$ cat src/rtl/sl_pkg.sv
`timescale 1ns/1ps
// sl_pkg: shared types and constants for the SL word receiver.
//   - FSM state encoding
//   - configuration register field positions and reset value
//   - word length / timeout limits and the timeout-limit helper
package sl_pkg;

    typedef enum logic [1:0] {
        StIdle,  // no word open
        StGap,   // word open, both lines high between symbols
        StSym,   // first low sample seen, classify on the next one
        StRel    // symbol taken, waiting for both lines to return high
    } sl_state_e;

    // Configuration register layout.
    localparam int unsigned CFG_W        = 10;
    localparam int unsigned CFG_LEN_LSB  = 0;
    localparam int unsigned CFG_LEN_MSB  = 5;
    localparam int unsigned CFG_MODE_LSB = 6;
    localparam int unsigned CFG_MODE_MSB = 8;
    localparam int unsigned CFG_RSVD_BIT = 9;

    localparam int unsigned LEN_W  = CFG_LEN_MSB - CFG_LEN_LSB + 1;
    localparam int unsigned MODE_W = CFG_MODE_MSB - CFG_MODE_LSB + 1;

    // Stored config excludes the reserved bit; reset is length 8, mode 0.
    localparam logic [CFG_W-2:0] CFG_RST = 9'b000_001000;

    localparam int unsigned MAX_BITS     = 33;
    localparam int unsigned DATA_W       = 32;
    localparam int unsigned CNT_W        = 6;
    localparam int unsigned TIMEOUT_BASE = 16;
    localparam int unsigned MAX_MODE     = 5;
    localparam int unsigned TMO_W        = 10;  // wide enough for 16 << 5

    localparam logic [1:0] PAIR_IDLE = 2'b11;
    localparam logic [1:0] PAIR_ONE  = 2'b01;
    localparam logic [1:0] PAIR_ZERO = 2'b10;
    localparam logic [1:0] PAIR_STOP = 2'b00;

    // Timeout limit in clocks for a mode value; modes above MAX_MODE clamp.
    function automatic logic [TMO_W-1:0] timeout_limit(input logic [MODE_W-1:0] mode);
        logic [MODE_W-1:0] m;
        m = (mode > MODE_W'(MAX_MODE)) ? MODE_W'(MAX_MODE) : mode;
        return TMO_W'(TIMEOUT_BASE) << m;
    endfunction

endpackage

$ cat src/rtl/sl_word_receiver_if.sv
`timescale 1ns/1ps
// sl_word_receiver_if: line, configuration and result signals of the receiver.
//   slave  : receiver side (lines/config in, results out)
//   master : driving side (lines/config out, results in)
interface sl_word_receiver_if;
    import sl_pkg::*;

    logic                sl0;
    logic                sl1;
    logic                cfg_wr_en;
    logic [CFG_W-1:0]    cfg_wr_data;
    logic [CFG_W-1:0]    cfg_rd;
    logic [DATA_W-1:0]   data_out;
    logic [CNT_W-1:0]    bit_count;
    logic                data_valid;
    logic                parity_err;
    logic                len_err;
    logic                timeout_err;
    logic                busy;
    logic                status_changed;

    modport slave (
        input  sl0, sl1, cfg_wr_en, cfg_wr_data,
        output cfg_rd, data_out, bit_count, data_valid, parity_err, len_err,
               timeout_err, busy, status_changed
    );

    modport master (
        output sl0, sl1, cfg_wr_en, cfg_wr_data,
        input  cfg_rd, data_out, bit_count, data_valid, parity_err, len_err,
               timeout_err, busy, status_changed
    );

endinterface

$ cat src/rtl/sl_line_sync.sv
`timescale 1ns/1ps
// sl_line_sync: two-flop synchronizer for one asynchronous SL line.
//   clk    : system clock
//   rst    : synchronous active-high reset, output resets to idle-high
//   line_i : raw asynchronous line
//   line_o : synchronized line
module sl_line_sync (
    input  logic clk,
    input  logic rst,
    input  logic line_i,
    output logic line_o
);

    logic [1:0] sync_q, sync_d;

    always_comb begin
        sync_d = {sync_q[0], line_i};
    end

    always_ff @(posedge clk) begin
        if (rst) begin
            sync_q <= 2'b11;
        end else begin
            sync_q <= sync_d;
        end
    end

    assign line_o = sync_q[1];

endmodule

$ cat src/rtl/sl_word_receiver.sv
`timescale 1ns/1ps
// sl_word_receiver: decodes words sent over the two-wire SL link.
//   clk : system clock, rst : synchronous active-high reset
//   bus : sl0/sl1 lines and config write in; config readback, received word,
//         bit count, data_valid/parity_err/len_err/timeout_err, busy and
//         status_changed out.
// A bit is one line pulled low (sl0 -> 0, sl1 -> 1), stop is both low. The last
// bit before stop is odd parity. Words are MSB first, up to 32 data bits.
module sl_word_receiver
    import sl_pkg::*;
(
    input  logic              clk,
    input  logic              rst,
    sl_word_receiver_if.slave bus
);

    logic       s0, s1;
    logic [1:0] pair;

    sl_line_sync u_sync0 (.clk(clk), .rst(rst), .line_i(bus.sl0), .line_o(s0));
    sl_line_sync u_sync1 (.clk(clk), .rst(rst), .line_i(bus.sl1), .line_o(s1));

    assign pair = {s1, s0};

    sl_state_e           state_q, state_d;
    logic                from_gap_q, from_gap_d;  // where a glitch returns to
    logic                stop_q, stop_d;          // REL entered from a stop
    logic                ovf_q, ovf_d;
    logic [CNT_W-1:0]    cnt_q, cnt_d;
    logic [MAX_BITS-1:0] sh_q, sh_d;
    logic [LEN_W-1:0]    len_snap_q, len_snap_d;
    logic [TMO_W-1:0]    tmo_q, tmo_d;
    logic [1:0]          pair_q, pair_d;
    logic [CFG_W-2:0]    cfg_q, cfg_d;
    logic [DATA_W-1:0]   data_out_q, data_out_d;
    logic [CNT_W-1:0]    bit_count_q, bit_count_d;
    logic                parity_err_q, parity_err_d;
    logic                len_err_q, len_err_d;
    logic                data_valid_q, data_valid_d;
    logic                timeout_err_q, timeout_err_d;
    logic                status_changed_q, status_changed_d;

    logic                pair_changed;
    logic                do_stop;
    logic [CNT_W-1:0]    stop_count;
    logic [TMO_W-1:0]    tmo_limit;
    logic                unused_rsvd;

    assign unused_rsvd = bus.cfg_wr_data[CFG_RSVD_BIT];
    assign tmo_limit   = timeout_limit(cfg_q[CFG_MODE_MSB:CFG_MODE_LSB]);
    // Data bits exclude the parity bit; an empty word reports zero.
    assign stop_count  = (cnt_q == '0) ? '0 : cnt_q - CNT_W'(1);

    always_comb begin
        state_d          = state_q;
        from_gap_d       = from_gap_q;
        stop_d           = stop_q;
        ovf_d            = ovf_q;
        cnt_d            = cnt_q;
        sh_d             = sh_q;
        len_snap_d       = len_snap_q;
        tmo_d            = tmo_q;
        pair_d           = pair;
        cfg_d            = cfg_q;
        data_out_d       = data_out_q;
        bit_count_d      = bit_count_q;
        parity_err_d     = parity_err_q;
        len_err_d        = len_err_q;
        data_valid_d     = 1'b0;
        timeout_err_d    = 1'b0;
        status_changed_d = 1'b0;
        do_stop          = 1'b0;
        pair_changed     = (pair != pair_q);

        if (bus.cfg_wr_en) begin
            cfg_d = bus.cfg_wr_data[CFG_W-2:0];
        end

        case (state_q)
            StIdle: begin
                if (pair != PAIR_IDLE) begin
                    state_d    = StSym;
                    from_gap_d = 1'b0;
                    cnt_d      = '0;
                    ovf_d      = 1'b0;
                    sh_d       = '0;
                    len_snap_d = cfg_q[CFG_LEN_MSB:CFG_LEN_LSB];
                end
            end
            StGap: begin
                if (pair != PAIR_IDLE) begin
                    state_d    = StSym;
                    from_gap_d = 1'b1;
                end
            end
            StSym: begin
                // Classify on the second sample so a one-cycle skew between
                // the lines still reads as the intended symbol.
                case (pair)
                    PAIR_IDLE: begin
                        state_d = from_gap_q ? StGap : StIdle;
                    end
                    PAIR_ONE, PAIR_ZERO: begin
                        if (cnt_q < CNT_W'(MAX_BITS)) begin
                            sh_d  = {sh_q[MAX_BITS-2:0], pair == PAIR_ONE};
                            cnt_d = cnt_q + CNT_W'(1);
                        end else begin
                            ovf_d = 1'b1;
                        end
                        stop_d  = 1'b0;
                        state_d = StRel;
                    end
                    default: begin
                        do_stop = 1'b1;
                        stop_d  = 1'b1;
                        state_d = StRel;
                    end
                endcase
            end
            StRel: begin
                if (pair == PAIR_IDLE) begin
                    state_d = stop_q ? StIdle : StGap;
                end
            end
            default: begin
                state_d = StIdle;
            end
        endcase

        if (do_stop) begin
            data_out_d   = sh_q[MAX_BITS-1:1];
            bit_count_d  = stop_count;
            parity_err_d = ~(^sh_q);
            len_err_d    = ovf_q || (cnt_q < CNT_W'(2))
                           || (stop_count != CNT_W'(len_snap_q));
            data_valid_d = 1'b1;
        end

        if ((state_q == StIdle) || pair_changed) begin
            tmo_d = '0;
        end else begin
            tmo_d = tmo_q + TMO_W'(1);
        end

        // A stop on the same cycle takes priority over the timeout.
        if ((state_q != StIdle) && !pair_changed && !do_stop
            && ((tmo_q + TMO_W'(1)) >= tmo_limit)) begin
            timeout_err_d = 1'b1;
            state_d       = StIdle;
            tmo_d         = '0;
        end

        status_changed_d = ((state_d != StIdle) != (state_q != StIdle));
    end

    always_ff @(posedge clk) begin
        if (rst) begin
            state_q          <= StIdle;
            from_gap_q       <= 1'b0;
            stop_q           <= 1'b0;
            ovf_q            <= 1'b0;
            cnt_q            <= '0;
            sh_q             <= '0;
            len_snap_q       <= '0;
            tmo_q            <= '0;
            pair_q           <= PAIR_IDLE;
            cfg_q            <= CFG_RST;
            data_out_q       <= '0;
            bit_count_q      <= '0;
            parity_err_q     <= 1'b0;
            len_err_q        <= 1'b0;
            data_valid_q     <= 1'b0;
            timeout_err_q    <= 1'b0;
            status_changed_q <= 1'b0;
        end else begin
            state_q          <= state_d;
            from_gap_q       <= from_gap_d;
            stop_q           <= stop_d;
            ovf_q            <= ovf_d;
            cnt_q            <= cnt_d;
            sh_q             <= sh_d;
            len_snap_q       <= len_snap_d;
            tmo_q            <= tmo_d;
            pair_q           <= pair_d;
            cfg_q            <= cfg_d;
            data_out_q       <= data_out_d;
            bit_count_q      <= bit_count_d;
            parity_err_q     <= parity_err_d;
            len_err_q        <= len_err_d;
            data_valid_q     <= data_valid_d;
            timeout_err_q    <= timeout_err_d;
            status_changed_q <= status_changed_d;
        end
    end

    assign bus.cfg_rd         = {1'b0, cfg_q};
    assign bus.data_out       = data_out_q;
    assign bus.bit_count      = bit_count_q;
    assign bus.parity_err     = parity_err_q;
    assign bus.len_err        = len_err_q;
    assign bus.data_valid     = data_valid_q;
    assign bus.timeout_err    = timeout_err_q;
    assign bus.busy           = (state_q != StIdle);
    assign bus.status_changed = status_changed_q;

endmodule

$ cat src/flat_wrapper.sv
// flat-port wrapper written by rule: the top's interface ports become plain ports
module sl_word_receiver_flat import sl_pkg::*;
  (clk, rst, bus_sl0, bus_sl1, bus_cfg_wr_en, bus_cfg_wr_data, bus_cfg_rd, bus_data_out, bus_bit_count, bus_data_valid, bus_parity_err, bus_len_err, bus_timeout_err, bus_busy, bus_status_changed);
  sl_word_receiver_if bus_i ();
  input  logic clk;
  input  logic rst;
  input wire logic [$bits(bus_i.sl0)-1:0] bus_sl0;
  input wire logic [$bits(bus_i.sl1)-1:0] bus_sl1;
  input wire logic [$bits(bus_i.cfg_wr_en)-1:0] bus_cfg_wr_en;
  input wire logic [$bits(bus_i.cfg_wr_data)-1:0] bus_cfg_wr_data;
  output wire logic [$bits(bus_i.cfg_rd)-1:0] bus_cfg_rd;
  output wire logic [$bits(bus_i.data_out)-1:0] bus_data_out;
  output wire logic [$bits(bus_i.bit_count)-1:0] bus_bit_count;
  output wire logic [$bits(bus_i.data_valid)-1:0] bus_data_valid;
  output wire logic [$bits(bus_i.parity_err)-1:0] bus_parity_err;
  output wire logic [$bits(bus_i.len_err)-1:0] bus_len_err;
  output wire logic [$bits(bus_i.timeout_err)-1:0] bus_timeout_err;
  output wire logic [$bits(bus_i.busy)-1:0] bus_busy;
  output wire logic [$bits(bus_i.status_changed)-1:0] bus_status_changed;
  assign bus_i.sl0 = bus_sl0;
  assign bus_i.sl1 = bus_sl1;
  assign bus_i.cfg_wr_en = bus_cfg_wr_en;
  assign bus_i.cfg_wr_data = bus_cfg_wr_data;
  assign bus_cfg_rd = bus_i.cfg_rd;
  assign bus_data_out = bus_i.data_out;
  assign bus_bit_count = bus_i.bit_count;
  assign bus_data_valid = bus_i.data_valid;
  assign bus_parity_err = bus_i.parity_err;
  assign bus_len_err = bus_i.len_err;
  assign bus_timeout_err = bus_i.timeout_err;
  assign bus_busy = bus_i.busy;
  assign bus_status_changed = bus_i.status_changed;
  sl_word_receiver u_core (.clk(clk), .rst(rst), .bus(bus_i));
endmodule
$ cat config.mk
export PLATFORM = asap7
export DESIGN_NAME = sl_word_receiver_flat
export DESIGN_NICKNAME = d
export VERILOG_FILES = /design/src/rtl/sl_pkg.sv /design/src/rtl/sl_word_receiver_if.sv /design/src/rtl/sl_line_sync.sv /design/src/rtl/sl_word_receiver.sv /design/src/flat_wrapper.sv
export SDC_FILE = /design/constraint.sdc
export NUM_CORES = 1
export LEC_CHECK = 0
export BUFFER_PORTS_ARGS = -buffer_cell BUFx2_ASAP7_75t_R
export CORE_MARGIN = 1.2
export CORE_UTILIZATION = 63
export CORNER = TC
export DETAILED_ROUTE_END_ITERATION = 8
export PLACE_DENSITY = 0.83
export SLEW_MARGIN = 40
export SYNTH_ARGS = -nofsm -noshare
export SYNTH_HDL_FRONTEND = slang
export SYNTH_HIERARCHICAL = 1
export SYNTH_MINIMUM_KEEP_SIZE = 0
export SYNTH_SLANG_ARGS = --single-unit
$ cat constraint.sdc
# times in ps, capacitances in fF
create_clock -name clk -period 535 [get_ports clk]
set_input_delay 26.75 -clock clk [delete_from_list [all_inputs] [get_ports clk]]
set_output_delay 26.75 -clock clk [all_outputs]
set_load 2 [all_outputs]
Word-level counts from Yosys, hierarchy flattened --
Index checks and enable logic that the tools add are counted.
Storage, ports and cells: bits in registers 118, input port bits 15, output and inout port bits 54, logic and storage cells 96
Operators by class: add/subtract/negate cells 3, order comparisons 4, equality and inequality tests 15, shift operators 1, muxes and demuxes 28, bitwise logic cells 2, reduce and logical (&&, ||, !) cells 24
Operators by type and width (number):
- $mux 33 | 3
- $pmux 33 s2 | 1
- $reduce_xor 33->1 | 1
- $mux 6 | 4
- $pmux 6 s2 | 1
- $add 10x1->10 const B | 1
- $ge 10x10->1 | 1
- $mux 1 | 10
- $shl 5x3->10 const A | 1
- $eq 2x2->1 const B | 4
- $mux 2 | 4
- $ne 2x1->1 const B | 4
- $reduce_and 4->1 | 2
- $reduce_bool 2->1 | 4
- $add 6x1->6 const B | 1
- $logic_not 6->1 | 1
- $lt 6x2->1 const B | 1
- $lt 6x6->1 const B | 1
- $ne 6x6->1 | 1
- $pmux 1 s2 | 3
- $pmux 2 s3 | 1
- $reduce_or 3->1 | 2
- $sub 6x1->6 const B | 1
- $eq 2x1->1 const B | 2
- other kinds (13) | 22

Depth between registers and ports, before layout --
Gate-level depths: netlist of the first run.
depth in word-level cells 10, depth in mapped cells 10, gate-level depth less buffers 7

Hierarchy --
Netlist of the first run, hierarchy kept.
By module, submodules not included:
- sl_word_receiver | times used 1, cells each 553, area an instance 76.603 um^2, sequential area each 33.242 um^2
- sl_line_sync | times used 2, cells each 6, area an instance 1.006 um^2, sequential area each 0.583 um^2

Least setup slack after synthesis of the first run --
No wires, ideal clock.
path type register to register, from register u_core.tmo_q[0], to register u_core.state_q[1], library setup time 5.2 ps, arrival 328.5 ps, data required time 529.8 ps, slack 201.2 ps, cell stages (with the launch flop) 10, period minus slack after synthesis 333.8 ps, cell sequence DFFHQNx1 OR5x1 BUFx3 OR3x1 OA211x2 OR3x1 AO32x1 BUFx6f OR2x2 AND3x2
On the way: longest elaborated chain between the ends 4
Ends and longest elaborated chain:
- start, declared | line sl_word_receiver.sv:32 | logic [TMO_W-1:0] tmo_q, tmo_d;
- start signal, assigned | line sl_word_receiver.sv:183 | tmo_q <= tmo_d;
- $add 10x1->10 | line sl_word_receiver.sv:147 | && ((tmo_q + TMO_W'(1)) >= tmo_limit)) begin
- $ge 10x10->1 | line sl_word_receiver.sv:147
- $logic_and 1x1->1 | line sl_word_receiver.sv:147
- $mux 2 | line sl_word_receiver.sv:146 | if ((state_q != StIdle) && !pair_changed && !do_stop
- end signal, assigned | line sl_word_receiver.sv:158 | state_q <= StIdle;
- end signal, assigned | line sl_word_receiver.sv:176 | state_q <= state_d;
- end, declared | line sl_word_receiver.sv:25 | sl_state_e state_q, state_d;
Every way passes these cells. A chain may end at the register's enable or synchronous reset.

Worst setup path in the final report of the first run --
from register u_core.tmo_q[0], to register u_core.state_q[0]
The elaborated chain is that of the path after synthesis.

==> impl_results.md, run 1 <==
- Outcome: complete, no violations
- Fmax: 2.68 GHz
- Post-Synthesis Cell Area: 78.6 um^2
- PnR worst setup slack: 162 ps
- Sink Count: 118
- WL/cell: 1.68 um
- Post-synthesis register bit count: 118
- Least-Margin Pin Slew: 159 ps
- Synthesis Warnings: 35
- Die H: 13.6 um
- Post-DRT Antenna Nets: 0
- Tmin final: 373 ps
- Clock tree buffer depth: 2
- Post-CTS setup buffer count: 0
- Post-synthesis cell count: 565
- ANT cells: 0
- GP Congestion: 0.508
- First-pass GRT wire length: 2050 um
- Final wirelength: 1240 um
- Non-Filler Instances: 738
- Filler Cell Count: 544
- Pre-CTS WS: 168 ps
- Reg2Reg Setup Slack: 162 ps
- # H-tree levels: 4
- Post-cts hold buffer count: 23
- RSZ-0062 raised after global routing: no
- Synth cell types: 34
- Starting Density: 65.4%
- Clock Pin Slew Worst Setup and Hold Paths: 14 ps
- Pwr Total: 0.616 mW
- Die W: 13.6 um
- GRT Residual Overflow: 0
- DP Cell Count: 677
- Cell area after layout: 91.7 um^2
- CTS resizes: 0
- TritonCTS clock tree: done
- Part of the cycle the worst path needs: 69.7%
- Post-Syn Area per Cell: 0.139 um^2
- Net count, final: 660
- Final Setup Violations: 0
- Setup crit end kind: register
- Fin Hold WS: 5.69 ps
- Dpl cell area: 83.3 um^2
- Worst-Skew Late Latency: 83 ps
- Pleak: 94.2 nW
- Core area: 120 um^2
- Drt first-iter violations: 142
- Largest net degree at the start of global routing: 66
- Crit path kind: register to register
- Hold Crit Class: primary input to register
- Pwr dens: 6720 nW/um^2
- Max-Cap Viols: 0
- # port buffers: 66
- Total global-route track usage: 8.55%
- Share of layout cells above drive strength 1: 46.7%
- Detailed placement HPWL: 832 um
- Critical Path RT: 611 ps
- Final max-slew violation count: 0
- Setup TNS: 0 ps
- Area Overhead vs Synth: 16.7%
- DIE AREA: 184 um^2
- Crit-path max FO: 8
- Vias in the first global route: 4669
- Arr. time, crit path: 449 ps
- Area of the multi-input gates: 38.2 um^2
- I/O Pins: 69
- Register area: 34.4 um^2
- Placement row count: 40
- Clock skew: 5.26 ps
- Via Count: 5006
- Drt drc: 0
- CTS Buf Count: 17
- Final hold vios: 0
- Root buffer cell: BUFx4
- Final core utilization: 76.3%
- DR pass1 iterations: 4
- Vias per cell: 6.78
- Max rail drop VDD: 0.00479 V
- Post-synth net total: 580
- CP startpoint kind: register
- Max-Slew Margin vs Limit: 50.2%
- Seq/Total Area, Yosys: 43.8%
## metal layers
metal | global-route usage (%) | routed length, um
M6 | 0 | 0
M3 | 17.1 | 614
M7 | 0 | 0
M4 | 4.53 | 120
M2 | 17.4 | 471
M5 | 3.01 | 33
## where the power goes
group	switching (mW)	internal [mW]
Clock	0.106	0.204
Combinational	0.0188	0.0166
Sequential	0.00345	0.268
## cell usage after synthesis
cell        n  share of area (%)
AND2x2     40                4.5
AND2x4      1               0.19
AND3x1     12                1.3
AND3x2      7               0.91
AND4x1      5               0.65
AO21x1      5               0.56
AO21x2      1               0.13
AO32x1      2               0.30
AOI211x1    5                1.1
AOI21x1     5               0.74
AOI221x1    1               0.26
BUFx2      35                3.2
BUFx3       2               0.22
BUFx6f      1               0.19
DFFHQNx1  118                 44
INVx1      67                3.7
INVx2       3               0.22
MAJx2       1               0.17
NAND2x1    61                6.8
NAND2x2     2               0.37
NOR2x1      7               0.78
NOR2x2      1               0.19
OA211x2    53                7.9
OA21x2     10                1.3
OAI21x1     9                1.3
OAI22x1    32                5.9
OR2x2      10                1.1
OR2x6       2               0.45
OR3x1      13                1.4
OR4x1       5               0.65
OR5x1       4               0.59
TIELOx1     1              0.056
XNOR2x2    33                6.7
XOR2x2     11                2.2
## cell usage in the layout, fill, tap and decap left out, types with 5 or more instances in the layout
cell	count
AO21x1	5
AND3x1	12
BUFx2	90
XOR2x2	11
NAND2x1	61
BUFx4f	7
AOI211x1	5
OA21x2	10
OR2x2	10
XNOR2x2	33
BUFx10	20
INVx1	66
NOR2x1	7
OR3x1	13
DFFHQNx1	118
AND3x2	7
OR4x1	5
OAI22x1	32
AND2x2	40
AOI21x1	5
OA211x2	53
AND4x1	5
OAI21x1	9
## worst paths after layout
path,endpoint,cells past startpoint,from
max,u_core/state_q[0],7,u_core/tmo_q[0]
min,u_core/u_sync1/sync_q[0],4,bus_sl1
max reg2reg,u_core/state_q[0],7,u_core/tmo_q[0]
min reg2reg,u_core/u_sync1/sync_q[1],1,u_core/u_sync1/sync_q[0]
## cell families (layout without fill, tap and decap cells)
logic type | Yosys count | in the layout | share of synthesized area [%]
flops | 118 | 118 | 43.8
buf+inv | 108 | 201 | 7.60
fa+ha+maj | 1 | 1 | 0.167
compound gates | 123 | 123 | 19.5
other cells | 1 | 1 | 0.0556
xor+xnor | 44 | 44 | 8.98
simple gates | 170 | 170 | 19.9
## sequential cells by signal (all words and copies together) (netlist names), 2 cells and up
signal / count
u_core/bus.bit_count: 6
u_core/len_snap_q: 6
u_core/pair_q: 2
u_core/tmo_q: 10
u_core/u_sync1/sync_q: 2
u_core/u_sync0/sync_q: 2
u_core/sh_q: 33
u_core/bus.data_out: 32
u_core/cnt_q: 6
u_core/cfg_q: 9
u_core/state_q: 2
## critical path, cell delays in order, from the launching register on
cell	delay, ps
DFFHQNx1	70
OR4x1	59
OR3x1	64
MAJx2	44
OA21x2	24
AO32x1	52
OR2x2	34
AND3x2	19
## cell type report
type | count | area share, %
multi-input combinational | 338 | 41.6
tie | 1 | 0.0477
tap | 80 | 2.54
sequential | 118 | 37.5
clock buffer | 29 | 5.88
clock inverter | 3 | 0.238
inverter | 70 | 3.40
timing repair buffer | 99 | 8.73
Note: power is estimated with default switching activity, not from simulation.
==> run 2, diff against run 1 <==
Settings changed: CORE_UTILIZATION 63 to 59, PLACE_DENSITY 0.83 to 0.79.
Clock period 535 ps to 380 ps, I/O delays scaled along.
==> impl_results.md, run 2 (same netlist as run 1, synthesis figures left out) <==
- Most frequent cells in the layout: 118 x DFFHQNx1, 103 x BUFx2, 66 x INVx1
- Most common library cell in the layout ignoring fill and taps: DFFHQNx1
- Largest net degree at the start of global routing: 50
- # H-tree levels: 4
- Final wirelength: 1320 um
- Top cell by count, worst path: OR3x1
- Top reg by flops: u_core/sh_q
- Die W: 13.9 um
- GP Congestion: 0.514
- GRT Residual Overflow: 0
- Share of layout cells above drive strength 1: 47.8%
- Final max-slew violation count: 0
- DR pass1 iterations: 4
- Arr. time, crit path: 443 ps
- Hold Crit Class: primary input to register
- Drt drc: 0
- CTS Buf Count: 17
- Outcome: complete, no violations
- First-pass GRT wire length: 2200 um
- Detailed placement HPWL: 893 um
- Largest register FFs: 33
- Root buffer cell: BUFx4
- Pre-CTS WS: 11.1 ps
- Vias per cell: 6.67
- TritonCTS clock tree: done
- Die H: 13.9 um
- Post-DRT Antenna Nets: 0
- Sink Count: 118
- Area Overhead vs Synth: 17.8%
- Least-Margin Pin Slew: 152 ps
- Via Count: 5039
- Placement row count: 42
- Setup TNS: 0 ps
- RSZ-0062 raised after global routing: no
- Final hold vios: 0
- Net count, final: 673
- Drt first-iter violations: 120
- Setup crit end kind: register
- Crit-path max cell delay: 70 ps
- Vias in the first global route: 4762
- I/O Pins: 69
- WL/cell: 1.74 um
- # port buffers: 66
- Slowest cell on crit path: DFFHQNx1
- ANT cells: 0
- Clock Pin Slew Worst Setup and Hold Paths: 14 ps
- Crit-path cells: OR5x1 > OR3x1 > OA211x2 > OR3x1 > AO32x1 > AND2x4 > AND3x2
- PnR worst setup slack: 14.0 ps
- Pwr dens: 9630 nW/um^2
- Max rail drop VDD: 0.00390 V
- Final Setup Violations: 0
- Reg2Reg Setup Slack: 14 ps
- Fmax: 2.73 GHz
- Starting Density: 60.6%
- CP startpoint kind: register
- Crit-path max FO: 8
- Clock skew: 4.82 ps
- Dpl cell area: 84.1 um^2
- Pleak: 94.9 nW
- DIE AREA: 194 um^2
- Cell area after layout: 92.6 um^2
- Core area: 130 um^2
- Tmin final: 366 ps
- Worst-Skew Late Latency: 83 ps
- Part of the cycle the worst path needs: 96.3%
- Fin Hold WS: 13.1 ps
- Max-Cap Viols: 0
- Total global-route track usage: 8.66%
- Critical Path RT: 457 ps
- Clock tree buffer depth: 2
- Crit path kind: register to register
- Max-Slew Margin vs Limit: 52.5%
==> run 2: critical path, delay by kind of cell (launching register included) <==
family          cells  cell delay (ps)
flops               1               70
compound gates      2               91
simple gates        5              197
==> run 2: what timing repair did <==
action	CTS	global route
setup buffers	0	0
gates resized for setup	0	1
hold buffers	30	5
endpoints found under the setup margin	0	7
endpoints found under the hold margin	19	5
==> run 2: power by group <==
group	internal (mW)	switching, mW
combinational	0.0233	0.0277
sequential	0.377	0.00478
clock	0.311	0.149
==> run 2: final cells by class <==
type	count	area, um^2
Clock buffer	30	5.79
Tie cell	1	0.0437
Sequential cell	118	34.4
Clock inverter	2	0.146
Fill cell	618	37.2
Timing Repair Buffer	112	8.44
Inverter	70	3.12
Tap cell	84	2.45
Multi-Input combinational cell	338	38.2
==> run 2: worst paths after layout <==
| kind | cells past startpoint | start | endpoint |
|---|---|---|---|
| min | 5 | bus_sl0 | u_core/u_sync0/sync_q[0] |
| max | 7 | u_core/tmo_q[0] | u_core/tmo_q[7] |
| max reg2reg | 7 | u_core/tmo_q[0] | u_core/tmo_q[7] |
| min reg2reg | 1 | u_core/u_sync1/sync_q[0] | u_core/u_sync1/sync_q[1] |
==> run 2: per-layer routing <==
layer  GRT usage [%]  up-vias  wire, um
M4              3.88       45       117
M2              18.6     2690       510
M5              3.40        0        40
M3              16.6      238       649
M1                 -     2066         -
M6                 0        0         0
M7                 0        -         0
==> run 2: stage by stage <==
step           instances  power [mW]  utilization, %
4_1_cts              750       0.895            71.0
2_1_floorplan        565       0.429               -
5_1_grt              755       0.911            71.3
3_3_place_gp         688       0.436            64.8
6_report             755       0.892            71.3
3_5_place_dp         688       0.436            64.8
==> run 3, diff against run 2 <==
Settings changed: CELL_PAD_IN_SITES_DETAIL_PLACEMENT set to 0, CELL_PAD_IN_SITES_GLOBAL_PLACEMENT set to 1, CORE_UTILIZATION 59 to 47, PLACE_DENSITY 0.79 to 0.78, REMOVE_ABC_BUFFERS set to 1.
==> impl_results.md, run 3 (same netlist as run 1, synthesis figures left out) <==
- Outcome: complete, no violations
- Crit-path max FO: 8
- # H-tree levels: 4
- CP startpoint kind: register
- Sink Count: 118
- Clock tree buffer depth: 2
- Root buffer cell: BUFx4
- Combinational power share: 5.9%
- GRT Residual Overflow: 0
- Worst-Skew Late Latency: 84 ps
- Die H: 15.3 um
- Die W: 15.3 um
- RSZ-0062 raised after global routing: no
- Fmax: 2.73 GHz
- Vias in the first global route: 4888
- Final max-slew violation count: 0
- DR pass1 iterations: 3
- Net count, final: 673
- Setup TNS: 0 ps
- R2r worst-path depth: 7
- TritonCTS clock tree: done
- Critical Path RT: 456 ps
- Seq pwr share: 44.1%
- WHS Path Cells: 4
- Core area: 163 um^2
- Pleak: 94.6 nW
- Crit-path max cell delay: 74 ps
- Part of the cycle the worst path needs: 96.4%
- Post-DRT Antenna Nets: 0
- Drt drc: 0
- Most common library cell in the layout ignoring fill and taps: DFFHQNx1
- Clock Pin Slew Worst Setup and Hold Paths: 14 ps
- Pre-CTS WS: 17.6 ps
- Final wirelength: 1360 um
- Total global-route track usage: 7.41%
- Placement row count: 47
- Top cell by count, worst path: OR3x1
- GP Congestion: 0.544
- ANT cells: 0
- Most frequent cells in the layout: 118 x DFFHQNx1, 102 x BUFx2, 66 x INVx1
- Top reg by flops: u_core/sh_q
- Crit-path cells: OR5x1 > OR3x1 > OA211x2 > OR3x1 > AO32x1 > AND2x4 > AND3x2
- Drt first-iter violations: 114
- Starting Density: 48.2%
- Area Overhead vs Synth: 17.7%
- Crit path kind: register to register
- PnR worst setup slack: 13.7 ps
- Least-Margin Pin Slew: 165 ps
- WL/cell: 1.78 um
- Largest net degree at the start of global routing: 48
- Final hold vios: 0
- Vias per cell: 6.61
- Final core utilization: 56.8%
- NetSw: 0.191 mW
- Tmin final: 366 ps
- I/O Pins: 69
- Clock skew: 5.29 ps
- Setup crit end kind: register
- Max rail drop VDD: 0.00337 V
- Max-Slew Margin vs Limit: 48.5%
- Slowest cell on crit path: OR5x1
- Pwr dens: 9330 nW/um^2
- Largest register FFs: 33
- Max-Cap Viols: 0
- Via Count: 5058
- Detailed placement HPWL: 918 um
- Arr. time, crit path: 443 ps
- Power share of the clock group: 50.0%
- Post-CTS setup buffer count: 0
- Hold Crit Class: primary input to register
- First-pass GRT wire length: 2230 um
- Switch share: 22.1%
- Final Setup Violations: 0
- Int Pwr: 0.672 mW
- DIE AREA: 235 um^2
- Share of layout cells above drive strength 1: 47.8%
- CTS Buf Count: 17
- # port buffers: 66
-- run 3: path summary, 6_finish.rpt --
check                                           endpoint  slack (ps)                startpoint
worst max-delay path                     u_core/tmo_q[7]          14           u_core/tmo_q[4]
worst min-delay path                      u_core/sh_q[0]          12                       rst
worst max register to register           u_core/tmo_q[7]          14           u_core/tmo_q[4]
worst min register to register  u_core/u_sync0/sync_q[1]          48  u_core/u_sync0/sync_q[0]
-- run 3: through the flow --
step / hold slack, ps / power (mW) / area [um^2] / instances
detailed placement: 49.0 / 0.437 / 84.4 / 697
floorplan: 13.7 / 0.424 / 75.7 / 527
global placement: 48.9 / 0.436 / 84.4 / 697
CTS: 0.131 / 0.868 / 92.3 / 761
finish: 11.9 / 0.863 / 92.6 / 765
global route: 8.29 / 0.883 / 92.6 / 765
-- run 3: what timing repair did --
action | CTS | global route
endpoints found under the hold margin | 21 | 4
hold buffers | 32 | 4
resized for setup | 0 | 1
setup endpoints to repair | 0 | 2
-- run 3: power by group through the flow --
stage | Clock, mW | Sequential [mW] | Combinational, mW
global placement | 0 | 0.392 | 0.0444
floorplan | 0 | 0.391 | 0.0325
finish | 0.431 | 0.381 | 0.0510
CTS | 0.436 | 0.381 | 0.0507
global route | 0.449 | 0.381 | 0.0538
detailed placement | 0 | 0.392 | 0.0448
-- run 3: critical path: cells and delay by family, from the launching register on --
kind,cells,cell delay (ps)
AO/OA/AOI/OAI,2,91
AND/OR/NAND/NOR,5,202
flip-flops,1,64
-- run 3: layout make-up --
cell class,instances,area [um^2]
fill,850,70.5
clock buffer,24,4.86
tap,94,2.74
inverter,70,3.12
clock inverter,8,0.656
sequential,118,34.4
timing repair buffer,112,8.54
multi-input combinational,338,38.2
tie,1,0.0437
-- run 3: per-layer routing --
| layer | global-route usage [%] | wire length (um) | vias to the layer above |
|---|---|---|---|
| M1 | - | - | 2066 |
| M2 | 16.0 | 564 | 2760 |
| M3 | 14.4 | 659 | 173 |
| M4 | 3.03 | 94 | 59 |
| M5 | 2.79 | 42 | 0 |
| M6 | 0 | 0 | 0 |
| M7 | 0 | 0 | - |
